==> config.mk <==
export PLATFORM = asap7
export DESIGN_NAME = simd_addsub_pipe
export DESIGN_NICKNAME = d
export VERILOG_FILES = /design/src/rtl/simd_addsub_pipe.sv
export SDC_FILE = /design/constraint.sdc
export NUM_CORES = 1
export LEC_CHECK = 0
export BUFFER_PORTS_ARGS = -buffer_cell BUFx2_ASAP7_75t_R
export CORE_MARGIN = 1
export CORE_UTILIZATION = 63
export CORNER = TC
export CTS_CLUSTER_SIZE = 8
export DETAILED_ROUTE_END_ITERATION = 8
export PLACE_DENSITY = 0.85
export SYNTH_ARGS = -nofsm -noshare
export SYNTH_HDL_FRONTEND = slang
export SYNTH_SLANG_ARGS = --single-unit
==> constraint.sdc <==
# times in ps, capacitances in fF
create_clock -name clk -period 2490 [get_ports clk]
set_clock_uncertainty 15 [all_clocks]
set_input_delay 249 -clock clk [delete_from_list [all_inputs] [get_ports clk]]
set_output_delay 249 -clock clk [all_outputs]
set_load 5 [all_outputs]
==> src/rtl/simd_addsub_pipe.sv <==
// -----------------------------------------------------------------------------
// simd_addsub_pipe
//
// Two-stage packed-SIMD adder/subtractor with optional signed or unsigned
// saturation and per-lane carry/borrow and signed-overflow flags. Each 32-bit
// word of the operands is split into one 32-bit, two 16-bit or four 8-bit
// lanes, and no carry ever crosses a lane boundary.
//
// Stage 1 registers the per-byte 9-bit sums (carry chain gated by lane size).
// Stage 2 registers the saturated result and the flags.
//
// Ports:
//   clk, rst_n      clock (rising edge), asynchronous active-low reset
//   SA_FLUSH_i      synchronous clear of both in-flight stages
//   SA_VALID_i      input operation valid
//   SA_READY_o      an operation can be accepted this cycle (combinational)
//   SA_A_i, SA_B_i  packed operands
//   SA_SIZE_i       00/11 = 32-bit lanes, 01 = 16-bit, 10 = 8-bit
//   SA_OP_i         0 = A+B, 1 = A-B
//   SA_SAT_i        1 = saturate the lane result
//   SA_SIGNED_i     saturation mode: 1 = signed, 0 = unsigned
//   SA_VALID_o      result valid
//   SA_READY_i      downstream accepts the result
//   SA_R_o          packed result
//   SA_CARRY_o      carry (add) / borrow (sub), on each lane's top byte bit
//   SA_OVF_o        signed overflow, on each lane's top byte bit
// -----------------------------------------------------------------------------
module simd_addsub_pipe #(
    parameter int DATA_WIDTH = 32,
    parameter int NBYTES     = DATA_WIDTH / 8
) (
    input  logic                  clk,
    input  logic                  rst_n,
    input  logic                  SA_FLUSH_i,
    input  logic                  SA_VALID_i,
    output logic                  SA_READY_o,
    input  logic [DATA_WIDTH-1:0] SA_A_i,
    input  logic [DATA_WIDTH-1:0] SA_B_i,
    input  logic [1:0]            SA_SIZE_i,
    input  logic                  SA_OP_i,
    input  logic                  SA_SAT_i,
    input  logic                  SA_SIGNED_i,
    output logic                  SA_VALID_o,
    input  logic                  SA_READY_i,
    output logic [DATA_WIDTH-1:0] SA_R_o,
    output logic [NBYTES-1:0]     SA_CARRY_o,
    output logic [NBYTES-1:0]     SA_OVF_o
);

    // True when byte idx is the least significant byte of its lane.
    function automatic logic lane_lsb(input int idx, input logic [1:0] size);
        logic r;
        case (size)
            2'b01:   r = ((idx % 32'sd2) == 32'sd0);
            2'b10:   r = 1'b1;
            default: r = ((idx % 32'sd4) == 32'sd0);
        endcase
        return r;
    endfunction

    // Index of the most significant byte of the lane containing byte idx.
    function automatic int lane_msb(input int idx, input logic [1:0] size);
        int r;
        case (size)
            2'b01:   r = idx | 32'sd1;
            2'b10:   r = idx;
            default: r = idx | 32'sd3;
        endcase
        return r;
    endfunction

    // ---------------------------------------------------------------- handshake
    logic s1_valid_q, s1_valid_d;
    logic s2_valid_q, s2_valid_d;
    logic s1_advance_s;
    logic ready_s;
    logic accept_s;

    // Stage 1 may move on whenever stage 2 is empty or is being consumed.
    assign s1_advance_s = !s2_valid_q || SA_READY_i;
    assign ready_s      = !SA_FLUSH_i && (!s1_valid_q || s1_advance_s);
    assign accept_s     = SA_VALID_i && ready_s;
    assign SA_READY_o   = ready_s;

    // ------------------------------------------------------------ stage 1 logic
    logic [NBYTES-1:0][8:0] sum_s;
    logic [NBYTES-1:0]      a_sign_s;
    logic [NBYTES-1:0]      b_sign_s;

    // Per-byte sums; the carry between bytes is replaced by the lane's carry-in
    // (OP, i.e. the +1 of A + ~B + 1) at every lane LSB.
    always_comb begin
        logic       cy;
        logic [7:0] a_b;
        logic [7:0] b_b;
        cy       = 1'b0;
        a_b      = 8'h00;
        b_b      = 8'h00;
        sum_s    = '0;
        a_sign_s = '0;
        b_sign_s = '0;
        for (int i = 0; i < NBYTES; i++) begin
            a_b         = SA_A_i[i*8 +: 8];
            b_b         = SA_OP_i ? ~SA_B_i[i*8 +: 8] : SA_B_i[i*8 +: 8];
            cy          = lane_lsb(i, SA_SIZE_i) ? SA_OP_i : cy;
            sum_s[i]    = {1'b0, a_b} + {1'b0, b_b} + {8'h00, cy};
            cy          = sum_s[i][8];
            a_sign_s[i] = a_b[7];
            b_sign_s[i] = b_b[7];
        end
    end

    logic [NBYTES-1:0][8:0] s1_sum_q,    s1_sum_d;
    logic [NBYTES-1:0]      s1_a_sign_q, s1_a_sign_d;
    logic [NBYTES-1:0]      s1_b_sign_q, s1_b_sign_d;
    logic [1:0]             s1_size_q,   s1_size_d;
    logic                   s1_op_q,     s1_op_d;
    logic                   s1_sat_q,    s1_sat_d;
    logic                   s1_signed_q, s1_signed_d;

    // Stage 1 next state: capture on accept, flush wins over everything.
    always_comb begin
        s1_sum_d    = s1_sum_q;
        s1_a_sign_d = s1_a_sign_q;
        s1_b_sign_d = s1_b_sign_q;
        s1_size_d   = s1_size_q;
        s1_op_d     = s1_op_q;
        s1_sat_d    = s1_sat_q;
        s1_signed_d = s1_signed_q;
        if (accept_s) begin
            s1_sum_d    = sum_s;
            s1_a_sign_d = a_sign_s;
            s1_b_sign_d = b_sign_s;
            s1_size_d   = SA_SIZE_i;
            s1_op_d     = SA_OP_i;
            s1_sat_d    = SA_SAT_i;
            s1_signed_d = SA_SIGNED_i;
        end else begin
            s1_sum_d    = s1_sum_q;
        end
        if (SA_FLUSH_i) begin
            s1_valid_d = 1'b0;
        end else if (accept_s) begin
            s1_valid_d = 1'b1;
        end else if (s1_advance_s) begin
            s1_valid_d = 1'b0;
        end else begin
            s1_valid_d = s1_valid_q;
        end
    end

    // Stage 1 registers.
    always_ff @(posedge clk or negedge rst_n) begin
        if (!rst_n) begin
            s1_valid_q  <= 1'b0;
            s1_sum_q    <= '0;
            s1_a_sign_q <= '0;
            s1_b_sign_q <= '0;
            s1_size_q   <= 2'b00;
            s1_op_q     <= 1'b0;
            s1_sat_q    <= 1'b0;
            s1_signed_q <= 1'b0;
        end else begin
            s1_valid_q  <= s1_valid_d;
            s1_sum_q    <= s1_sum_d;
            s1_a_sign_q <= s1_a_sign_d;
            s1_b_sign_q <= s1_b_sign_d;
            s1_size_q   <= s1_size_d;
            s1_op_q     <= s1_op_d;
            s1_sat_q    <= s1_sat_d;
            s1_signed_q <= s1_signed_d;
        end
    end

    // ------------------------------------------------------------ stage 2 logic
    logic [NBYTES-1:0]     carry_s;
    logic [NBYTES-1:0]     ovf_s;
    logic [DATA_WIDTH-1:0] res_s;

    // Flags live on each lane's top byte: the carry-out of a subtract is the
    // inverse of the borrow, and overflow is "same operand signs, different
    // result sign" using the inverted B that was actually added.
    always_comb begin
        carry_s = '0;
        ovf_s   = '0;
        for (int i = 0; i < NBYTES; i++) begin
            if (lane_msb(i, s1_size_q) == i) begin
                carry_s[i] = s1_sum_q[i][8] ^ s1_op_q;
                ovf_s[i]   = (s1_a_sign_q[i] == s1_b_sign_q[i]) &&
                             (s1_sum_q[i][7] != s1_a_sign_q[i]);
            end else begin
                carry_s[i] = 1'b0;
                ovf_s[i]   = 1'b0;
            end
        end
    end

    // Saturation replaces every byte of a lane using that lane's top-byte flags.
    always_comb begin
        int m;
        m     = 0;
        res_s = '0;
        for (int i = 0; i < NBYTES; i++) begin
            m = lane_msb(i, s1_size_q);
            if (s1_sat_q && s1_signed_q && ovf_s[m]) begin
                if (i == m) begin
                    res_s[i*8 +: 8] = s1_a_sign_q[m] ? 8'h80 : 8'h7F;
                end else begin
                    res_s[i*8 +: 8] = s1_a_sign_q[m] ? 8'h00 : 8'hFF;
                end
            end else if (s1_sat_q && !s1_signed_q && carry_s[m]) begin
                res_s[i*8 +: 8] = s1_op_q ? 8'h00 : 8'hFF;
            end else begin
                res_s[i*8 +: 8] = s1_sum_q[i][7:0];
            end
        end
    end

    logic [DATA_WIDTH-1:0] s2_r_q,     s2_r_d;
    logic [NBYTES-1:0]     s2_carry_q, s2_carry_d;
    logic [NBYTES-1:0]     s2_ovf_q,   s2_ovf_d;

    // Stage 2 next state: load from stage 1 when it advances, otherwise hold.
    always_comb begin
        s2_r_d     = s2_r_q;
        s2_carry_d = s2_carry_q;
        s2_ovf_d   = s2_ovf_q;
        if (s1_advance_s && s1_valid_q) begin
            s2_r_d     = res_s;
            s2_carry_d = carry_s;
            s2_ovf_d   = ovf_s;
        end else begin
            s2_r_d     = s2_r_q;
        end
        if (SA_FLUSH_i) begin
            s2_valid_d = 1'b0;
        end else if (s1_advance_s) begin
            s2_valid_d = s1_valid_q;
        end else begin
            s2_valid_d = s2_valid_q;
        end
    end

    // Stage 2 registers.
    always_ff @(posedge clk or negedge rst_n) begin
        if (!rst_n) begin
            s2_valid_q <= 1'b0;
            s2_r_q     <= '0;
            s2_carry_q <= '0;
            s2_ovf_q   <= '0;
        end else begin
            s2_valid_q <= s2_valid_d;
            s2_r_q     <= s2_r_d;
            s2_carry_q <= s2_carry_d;
            s2_ovf_q   <= s2_ovf_d;
        end
    end

    assign SA_VALID_o = s2_valid_q;
    assign SA_R_o     = s2_r_q;
    assign SA_CARRY_o = s2_carry_q;
    assign SA_OVF_o   = s2_ovf_q;

endmodule

**Word level (Yosys, flattened, before mapping)**

Cells that the tools add are included.

- Bits in registers: 91
- Input bits: 74
- Output and inout bits: 42
- Logic and storage cells: 147

- Add/sub/neg operators: 8
- $lt $le $gt $ge: 3
- Equal/unequal tests: 16
- Muxes and demuxes: 69
- Bitwise gates (word level): 8
- Reductions and logical operators: 28

Operators by type and width:

| cell | count |
|---|---|
| 8-bit two-way mux | 23 |
| 32-bit by 4-bit < comparator with 1-bit output (second input constant) | 3 |
| 8-bit by 8-bit adder with 9-bit output | 4 |
| 9-bit by 1-bit adder with 9-bit output | 4 |
| 1-bit two-way mux | 35 |
| 2-bit by 32-bit == test with 1-bit output (first input constant) | 1 |
| 3-bit by 32-bit == test with 1-bit output (first input constant) | 1 |
| 32-bit by 2-bit == test with 1-bit output (second input constant) | 1 |
| 32-bit by 3-bit == test with 1-bit output (second input constant) | 1 |
| 32-bit zero test | 1 |
| 8-bit NOT | 4 |
| 1-bit binary-select mux with 2-bit select | 9 |
| 1-bit logical AND | 17 |
| 1-bit == test | 4 |
| 2-bit by 1-bit == test with 1-bit output (second input constant) | 2 |
| 2-bit == test (second input constant) | 2 |
| 1-bit zero test | 4 |
| 1-bit inequality test | 4 |
| 2-bit one-hot mux with 2 select lines | 1 |
| 2-bit OR reduction | 2 |
| 1-bit XOR | 4 |
| 3-bit nonzero test | 1 |
| 1-bit logical OR | 2 |
| 2-bit two-way mux | 1 |
| 2-bit nonzero test | 1 |

**Logic depth before layout (Yosys ltp)**

Gate-level depths: netlist of the first run.

- Depth after elaboration: 11
- Depth in mapped cells: 42
- Mapped depth without buffers: 37

**Worst setup path before layout of the first run**

OpenSTA, ideal clock, no wires.

- Kind: input to register
- Start: input port SA_OP_i
- End: register s1_sum_q[33] (netlist name)
- Setup time: 18.8 ps
- Data arrival time: 1346.8 ps
- Required time: 2456.2 ps
- Slack: 1109.4 ps
- Stages on the path: 42
- Buffers on the path: 6
- Cell sequence: BUFx6f BUFx6f BUFx3 BUFx3 BUFx3 BUFx2 XOR2x2 FAx1 AND2x2 MAJx2 OR3x1 AOI211x1 OAI22x1 AO21x1 FAx1 INVx1 FAx1 OR3x1 [6 not listed] INVx1 FAx1 INVx1 AND5x1 AOI21x1 OA21x2 NAND2x1 AOI221x1 FAx1 INVx1 FAx1 INVx1 OR2x2 MAJx2 AO32x1 AND2x2 XOR2x2 OA21x2

- Cells in the longest elaborated chain, start to end: 9
- Elaborated cells between the ends (all ways): 15
- Classes of those cells: add/sub: 8; mux: 7

RTL lines:

| item | RTL line | source |
|---|---|---|
| start, declared | 40 | `input logic SA_OP_i,` |
| 8-bit two-way mux | 104 | `b_b = SA_OP_i ? ~SA_B_i[i*8 +: 8] : SA_B_i[i*8 +: 8];` |
| 8-bit by 8-bit adder with 9-bit output | 106 | `sum_s[i] = {1'b0, a_b} + {1'b0, b_b} + {8'h00, cy};` |
| 9-bit by 1-bit adder with 9-bit output | 106 |  |
| 1-bit two-way mux | 105 | `cy = lane_lsb(i, SA_SIZE_i) ? SA_OP_i : cy;` |
| 9-bit by 1-bit adder with 9-bit output | 106 |  |
| 1-bit two-way mux | 105 |  |
| 9-bit by 1-bit adder with 9-bit output | 106 |  |
| 1-bit two-way mux | 105 |  |
| 9-bit by 1-bit adder with 9-bit output * | 106 |  |
| end signal, assigned | 165 | `s1_sum_q <= s1_sum_d;` |
| end, declared | 113 | `logic [NBYTES-1:0][8:0] s1_sum_q, s1_sum_d;` |

Mark *: on every way between the ends. The rest lies on a longest branch, timed or not.
A chain may end at the register's enable or synchronous reset.

**Worst setup path in the final report of the first run**

Same ends and word-level chain as after synthesis.

==> results of run 1 <==
placed cells by master, fill, tap and decap left out, types with 2 or more instances in the layout:
cell,n
OR2x2,21
OR4x1,2
AOI211x1,3
OA22x2,11
BUFx2,116
AND2x2,36
AO221x1,10
BUFx4,9
OA33x2,3
XOR2x2,33
AOI21x1,18
OAI21x1,17
NAND2x1,52
OR3x1,29
AO32x1,4
AO21x1,75
AOI22x1,8
AND3x1,21
NOR2x1,21
OA21x2,57
INVx1,113
BUFx8,2
OAI22x1,11
DFFASRHQNx1,91
TIEHIx1,91
XNOR2x1,2
XNOR2x2,43
FAx1,10
OA211x2,23
MAJx2,13
BUFx3,5
AO22x1,12
cell type report:
cell class | instances | share of cell area (%)
Tie cell | 91 | 3.365
Clock buffer | 14 | 1.368
Timing Repair Buffer | 119 | 7.396
Clock inverter | 1 | 0.06164
Inverter | 115 | 4.315
Sequential cell | 91 | 29.17
Tap cell | 94 | 2.318
Multi-Input combinational cell | 543 | 52.01
registers in the layout (all words and copies together) (netlist names), 2 cells and up:
register and count:
SA_R_o 32, s1_size_q 2, s1_b_sign_q 4, SA_OVF_o 4
SA_CARRY_o 4, s1_a_sign_q 4, s1_sum_q 36
where the power goes:
group | internal, W | total, W | switching [W] | leakage, nW
clock network | 0.0000118 | 0.0000252 | 0.0000134 | 2.07
logic | 0.0000399 | 0.0000829 | 0.0000429 | 59.7
registers | 0.0000535 | 0.0000626 | 0.00000913 | 16.4
metrics by stage:
step,utilization [%],hold WS (ps),power [W],cell area (um^2)
3_5_place_dp,71.78,42.49,0.0001466,116.6
6_report,72.83,41.43,0.0001707,118.3
2_1_floorplan,-,39.75,0.0001308,108.1
4_1_cts,72.83,41.69,0.0001710,118.3
5_1_grt,72.83,42.99,0.0001768,118.3
3_3_place_gp,71.78,41.79,0.0001455,116.6
logic make-up (layout without fill, tap and decap cells):
| group | after synthesis | count (layout) | synth area share, % |
|---|---|---|---|
| and+or+nand+nor | 187 | 187 | 15.93 |
| other | 1 | 91 | 0.04201 |
| buffers and inverters | 150 | 249 | 7.757 |
| xor gates and xnor gates | 78 | 78 | 12.04 |
| adders and majority gates | 23 | 23 | 3.598 |
| AOI/OAI and AO/OA | 255 | 255 | 27.50 |
| DFF | 91 | 91 | 33.13 |
worst paths after layout:
kind	to	slack [ps]	cells after the start
min in group asynchronous	SA_R_o[20]	175	1
worst min-delay path	SA_R_o[16]	41	1
max in group asynchronous	s1_sum_q[27]	2149	2
worst max-delay path	s1_sum_q[33]	1209	38
worst min register to register	SA_R_o[16]	41	1
worst max register to register	SA_R_o[4]	2103	6
routing by layer:
layer / share of wire (%) / vias to the layer above / GRT usage (%)
M7: 0 / - / 0
M6: 0 / 0 / 0
M5: 2.5 / 0 / 2.642
M4: 12 / 60 / 2.750
M3: 46 / 520 / 19.35
M2: 39 / 4117 / 28.63
M1: - / 2902 / -
==> qor.csv, run 1 <==
metric,value,unit
setup_ws,1209,ps
fp.dieW,14.86,um
grt-ovfl-total,0,
synth-seq-cells,91,
routedWlPerCell,1.800,um
stdcell_count,1068,
startpoint_type,input pin,
cap_viol_max_count,0,
period_needed,1281,ps
synth_most_common_cell,INVx1,
cts_buffers,9,
wirelength,1922,um
ir_drop,0.4166,mV
clockBufferDepth,2,
ctsResizeCount,0,
dp_hpwl,1527,um
min-delay-start,SA_R_o[16],
routed-wl-m3,883,um
crit_required,2521,ps
avgSynthCellArea,0.1326,um^2
cp_data_arrival_time,1312,ps
yosysUniqueCellTypes,42,
grt.total_usage,10.82,%
p_per_area,1444,nW/um^2
cts_tree,built,
setup_violations,0,
r2r_start,s1_size_q[0],
slew_headroom,28.11,%
critPathTopFamily,compound AO/OA/AOI/OAI gates,
area_growth_syn_to_layout,13.58,%
netlist_area,104.1,um^2
crit_slowest_cell,INVx2,
synth_top_flop_cell,DFFASRHQNx1,
dieHeight,14.86,um
yosysSeqAreaShare,33.13,%
cts_setup_buffers,0,
dp_cells,1053,
path_common_cell,FAx1,
dp_slack,1137,ps
hold_class,register to register,
ctsHoldBuffers,0,
io_buffers,115,
diodes,0,
synthTopCellsByArea,"DFFASRHQNx1 (33%), XNOR2x2 (6.6%), AO21x1 (6.3%)",
hold_violations,0,
cts.sinks,91,
drt_iter0_drc,271,
status,completed,
fill_cells,908,
clkSlewWorstSetupHoldPaths,25,ps
max_slew.worst_pin.slew,230.1,ps
drc,0,
wirelength_m2,750,um
insertion_delay,64,ps
period_share,51.45,%
gp_congestion,0.5534,
critPathCaptureType,register,
pin_count,116,
synth_commonest_cells,"INVx1 (113), DFFASRHQNx1 (91), AO21x1 (75)",
postRouteAntennaNets,0,
grt_max_degree,59,
grt_pass1_wl,3224,um
multi_input_area,61.51,um^2
clock-root-buffer,BUFx4,
max_stage_delay,53,ps
critPathKind,input pin to register,
initial_core_util,64.12,%
rsz0062_at_grt,no,
drive_gt1_share,38.91,%
wl_m4,238,um
tns,0,ps
dieArea,220.7,um^2
synth_top_area_share,33.13,%
slew_viol_final,0,
drt_first_pass_iters,4,
fmax,0.7806,GHz
grt_pass1_vias,6752,
power_leakage,78.20,nW
std_cell_rows,47,
cp.buffers_inverters,7,
worstPathMaxFanout,24,
dr_total_vias,7599,
ys_warn_count,1,
seqCellArea,34.50,um^2
htree_levels,3,
core-area,162.4,um^2
synthArstFlopShare,100.0,%
via_per_inst,7.115,
synth_cells,785,
critPathLaunch,SA_OP_i,
fin_nets,1054,
synth_top_area_cell,DFFASRHQNx1,
(Power assumes the default switching activity.)
==> run 2, diff against run 1 <==
--- a/config.mk
+++ b/config.mk
@@ -5,13 +5,14 @@
 export SDC_FILE = /design/constraint.sdc
 export NUM_CORES = 1
 export LEC_CHECK = 0
+export ABC_AREA = 1
 export BUFFER_PORTS_ARGS = -buffer_cell BUFx2_ASAP7_75t_R
 export CORE_MARGIN = 1
-export CORE_UTILIZATION = 63
+export CORE_UTILIZATION = 53
 export CORNER = TC
 export CTS_CLUSTER_SIZE = 8
 export DETAILED_ROUTE_END_ITERATION = 8
-export PLACE_DENSITY = 0.85
+export PLACE_DENSITY = 0.77
 export SYNTH_ARGS = -nofsm -noshare
 export SYNTH_HDL_FRONTEND = slang
 export SYNTH_SLANG_ARGS = --single-unit
==> constraint.sdc (replaced) <==
# times in ps, capacitances in fF
create_clock -name clk -period 1030 [get_ports clk]
set_clock_uncertainty 15 [all_clocks]
set_input_delay 103 -clock clk [delete_from_list [all_inputs] [get_ports clk]]
set_output_delay 103 -clock clk [all_outputs]
set_load 5 [all_outputs]
==> qor.csv, run 2 <==
metric,value,unit,change
regMostFlops,s1_sum_q,,
dieHeight,15.41,um,+3.7%
critPathCaptureType,register,,
final_common_cell,INVx1,,
final_cell_mix,"INVx1 (119), BUFx2 (114), AO21x1 (95)",,
drt_iter0_drc,184,,-32%
avgSynthCellArea,0.1339,um^2,+0.91%
dp_slack,53.74,ps,-1083 ps
insertion_delay,67,ps,+2 ps
synth_cells,712,,-9.3%
startpoint_type,input pin,,
setup_violations,0,,unchanged
dieArea,237.5,um^2,+7.6%
slew_viol_final,0,,unchanged
period_needed,904.3,ps,
netlist_area,95.31,um^2,-8.5%
grt_max_degree,56,,-5.1%
rr_worst_depth,9,,+3
ys_warn_count,1,,unchanged
core-area,176.5,um^2,+8.7%
ctsResizeCount,0,,unchanged
slew_headroom,15.57,%,-13 points
std_cell_rows,49,,+4.3%
drive_gt1_share,27.60,%,-11 points
cts.sinks,91,,unchanged
dp_cells,995,,-5.5%
crit_required,1057,ps,-1464 ps
pin_count,116,,unchanged
clock-root-buffer,BUFx4,,
hold_violations,0,,unchanged
grt_pass1_vias,5969,,-12%
cp_data_arrival_time,931,ps,-381 ps
fin_nets,992,,-5.9%
cap_viol_max_count,0,,unchanged
dp_hpwl,1389,um,-9.1%
postRouteAntennaNets,0,,unchanged
status,completed,,
r2r_start,SA_VALID_o,,
cts_tree,built,,
cts_buffers,9,,unchanged
p_per_area,3650,nW/um^2,+150%
via_per_inst,6.337,,-11%
clockBufferDepth,2,,unchanged
tns,0,ps,unchanged
fp.dieW,15.41,um,+3.7%
synth_top_area_share,36.19,%,+3.1 points
critPathKind,input pin to register,,
htree_levels,3,,unchanged
cp.buffers_inverters,6,,-1
clkSlewWorstSetupHoldPaths,27,ps,+3 ps
fmax,1.106,GHz,
routedWlPerCell,1.678,um,-6.8%
cts_setup_buffers,0,,unchanged
rsz0062_at_grt,no,,
stdcell_count,1011,,-5.3%
diodes,0,,unchanged
yosysSeqAreaShare,36.19,%,+3.1 points
grt-ovfl-total,0,,unchanged
critPathTopFamily,compound AO/OA/AOI/OAI gates,,
grt.total_usage,8.876,%,-1.9 points
drt_first_pass_iters,4,,unchanged
crit_slowest_cell,FAx1,,
drc,0,,unchanged
max_slew.worst_pin.slew,270.2,ps,+40.13 ps
period_share,87.80,%,
synth_top_area_cell,DFFASRHQNx1,,
synth_most_common_cell,INVx1,,
initial_core_util,54.01,%,-10 points
synth-seq-cells,91,,unchanged
path_common_cell,FAx1,,
dr_total_vias,6407,,-16%
ctsHoldBuffers,0,,unchanged
max_stage_delay,43,ps,-10 ps
r2r_slack,450,ps,-1653 ps
synth_top_flop_cell,DFFASRHQNx1,,
area_growth_syn_to_layout,15.48,%,
ir_drop,1.078,mV,+160%
synthTopCellsByArea,"DFFASRHQNx1 (36%), AO21x1 (8.7%), NOR2x1 (6.6%)",,
hold_class,input pin to asynchronous set/reset pin,,
synth_commonest_cells,"INVx1 (119), AO21x1 (95), DFFASRHQNx1 (91)",,
yosysUniqueCellTypes,38,,-9.5%
grt_pass1_wl,2823,um,-12%
wirelength,1696,um,-12%
io_buffers,115,,unchanged
synthArstFlopShare,100.0,%,unchanged
setup_ws,125.7,ps,-1083 ps
largest_reg_flops,36,,unchanged
power_leakage,68.25,nW,-13%
r2r-end,s1_sum_q[5],,
gp_congestion,0.5631,,+1.8%
worstPathMaxFanout,16,,-33%
[run 2: changes by cell type in the layout (fill, tap and decap cells not counted), moves of 22 or more]
cell | before | now
NOR2x1 | 21 | 72
OA21x2 | 57 | 11
XNOR2x2 | 43 | 15
NAND2x1 | 52 | 28
OA211x2 | 23 | 1
[run 2: cell type report]
class                           instances  area (um^2)
Fill cell                             962        66.40
Multi-Input combinational cell        465        52.12
Tie cell                               91        3.980
Tap cell                               98        2.858
Clock inverter                          4       0.3645
Timing Repair Buffer                  120        8.835
Inverter                              130        5.905
Sequential cell                        91        34.50
Clock buffer                           12        1.502
[run 2: worst max-delay path by stage]
stage	from	to	slack, ps	depth (start not counted)
2_1_floorplan	SA_OP_i	s1_sum_q[33]	76	36
3_3_place_gp	SA_OP_i	s1_sum_q[33]	65	34
3_5_place_dp	SA_OP_i	s1_sum_q[33]	54	34
4_1_cts	SA_OP_i	s1_sum_q[33]	120	34
5_1_grt	SA_OP_i	s1_sum_q[33]	86	34
6_report	SA_OP_i	s1_sum_q[33]	126	34
[run 2: layer usage]
layer | vias up | wire length [um] | GRT usage, %
M6 | 0 | 0 | 0
M5 | 0 | 57 | 2.525
M1 | 2558 | - | -
M3 | 354 | 757 | 15.74
M7 | - | 0 | 0
M2 | 3426 | 716 | 23.16
M4 | 69 | 165 | 2.429
[run 2: cell families (layout without fill, tap and decap cells)]
family          count (synthesis)  count (layout)  share of synthesized area [%]
flops                          91              91                          36.19
compound gates                221             221                          25.50
simple gates                  171             171                          16.46
fa+ha+maj                      14              14                          2.692
xor+xnor                       59              59                          10.04
buf+inv                       155             266                          9.071
other cells                     1              91                        0.04589
[run 2: power breakdown]
part | total, W | switching [W] | leakage (nW) | internal [W]
clock network | 0.0000656 | 0.0000365 | 2.36 | 0.0000291
logic | 0.000194 | 0.000113 | 50.2 | 0.0000805
registers | 0.000142 | 0.0000179 | 15.6 | 0.000124
[run 2: metrics by stage]
step	cell area (um^2)	util (%)	total power [W]	hold slack, ps
finish	110.1	62.37	0.0004017	29.69
global route	110.1	62.37	0.0004167	28.61
CTS	110.1	62.37	0.0004029	32.59
detailed placement	108.2	61.32	0.0003396	43.05
global placement	108.2	61.32	0.0003379	42.94
floorplan	99.25	-	0.0003044	40.81
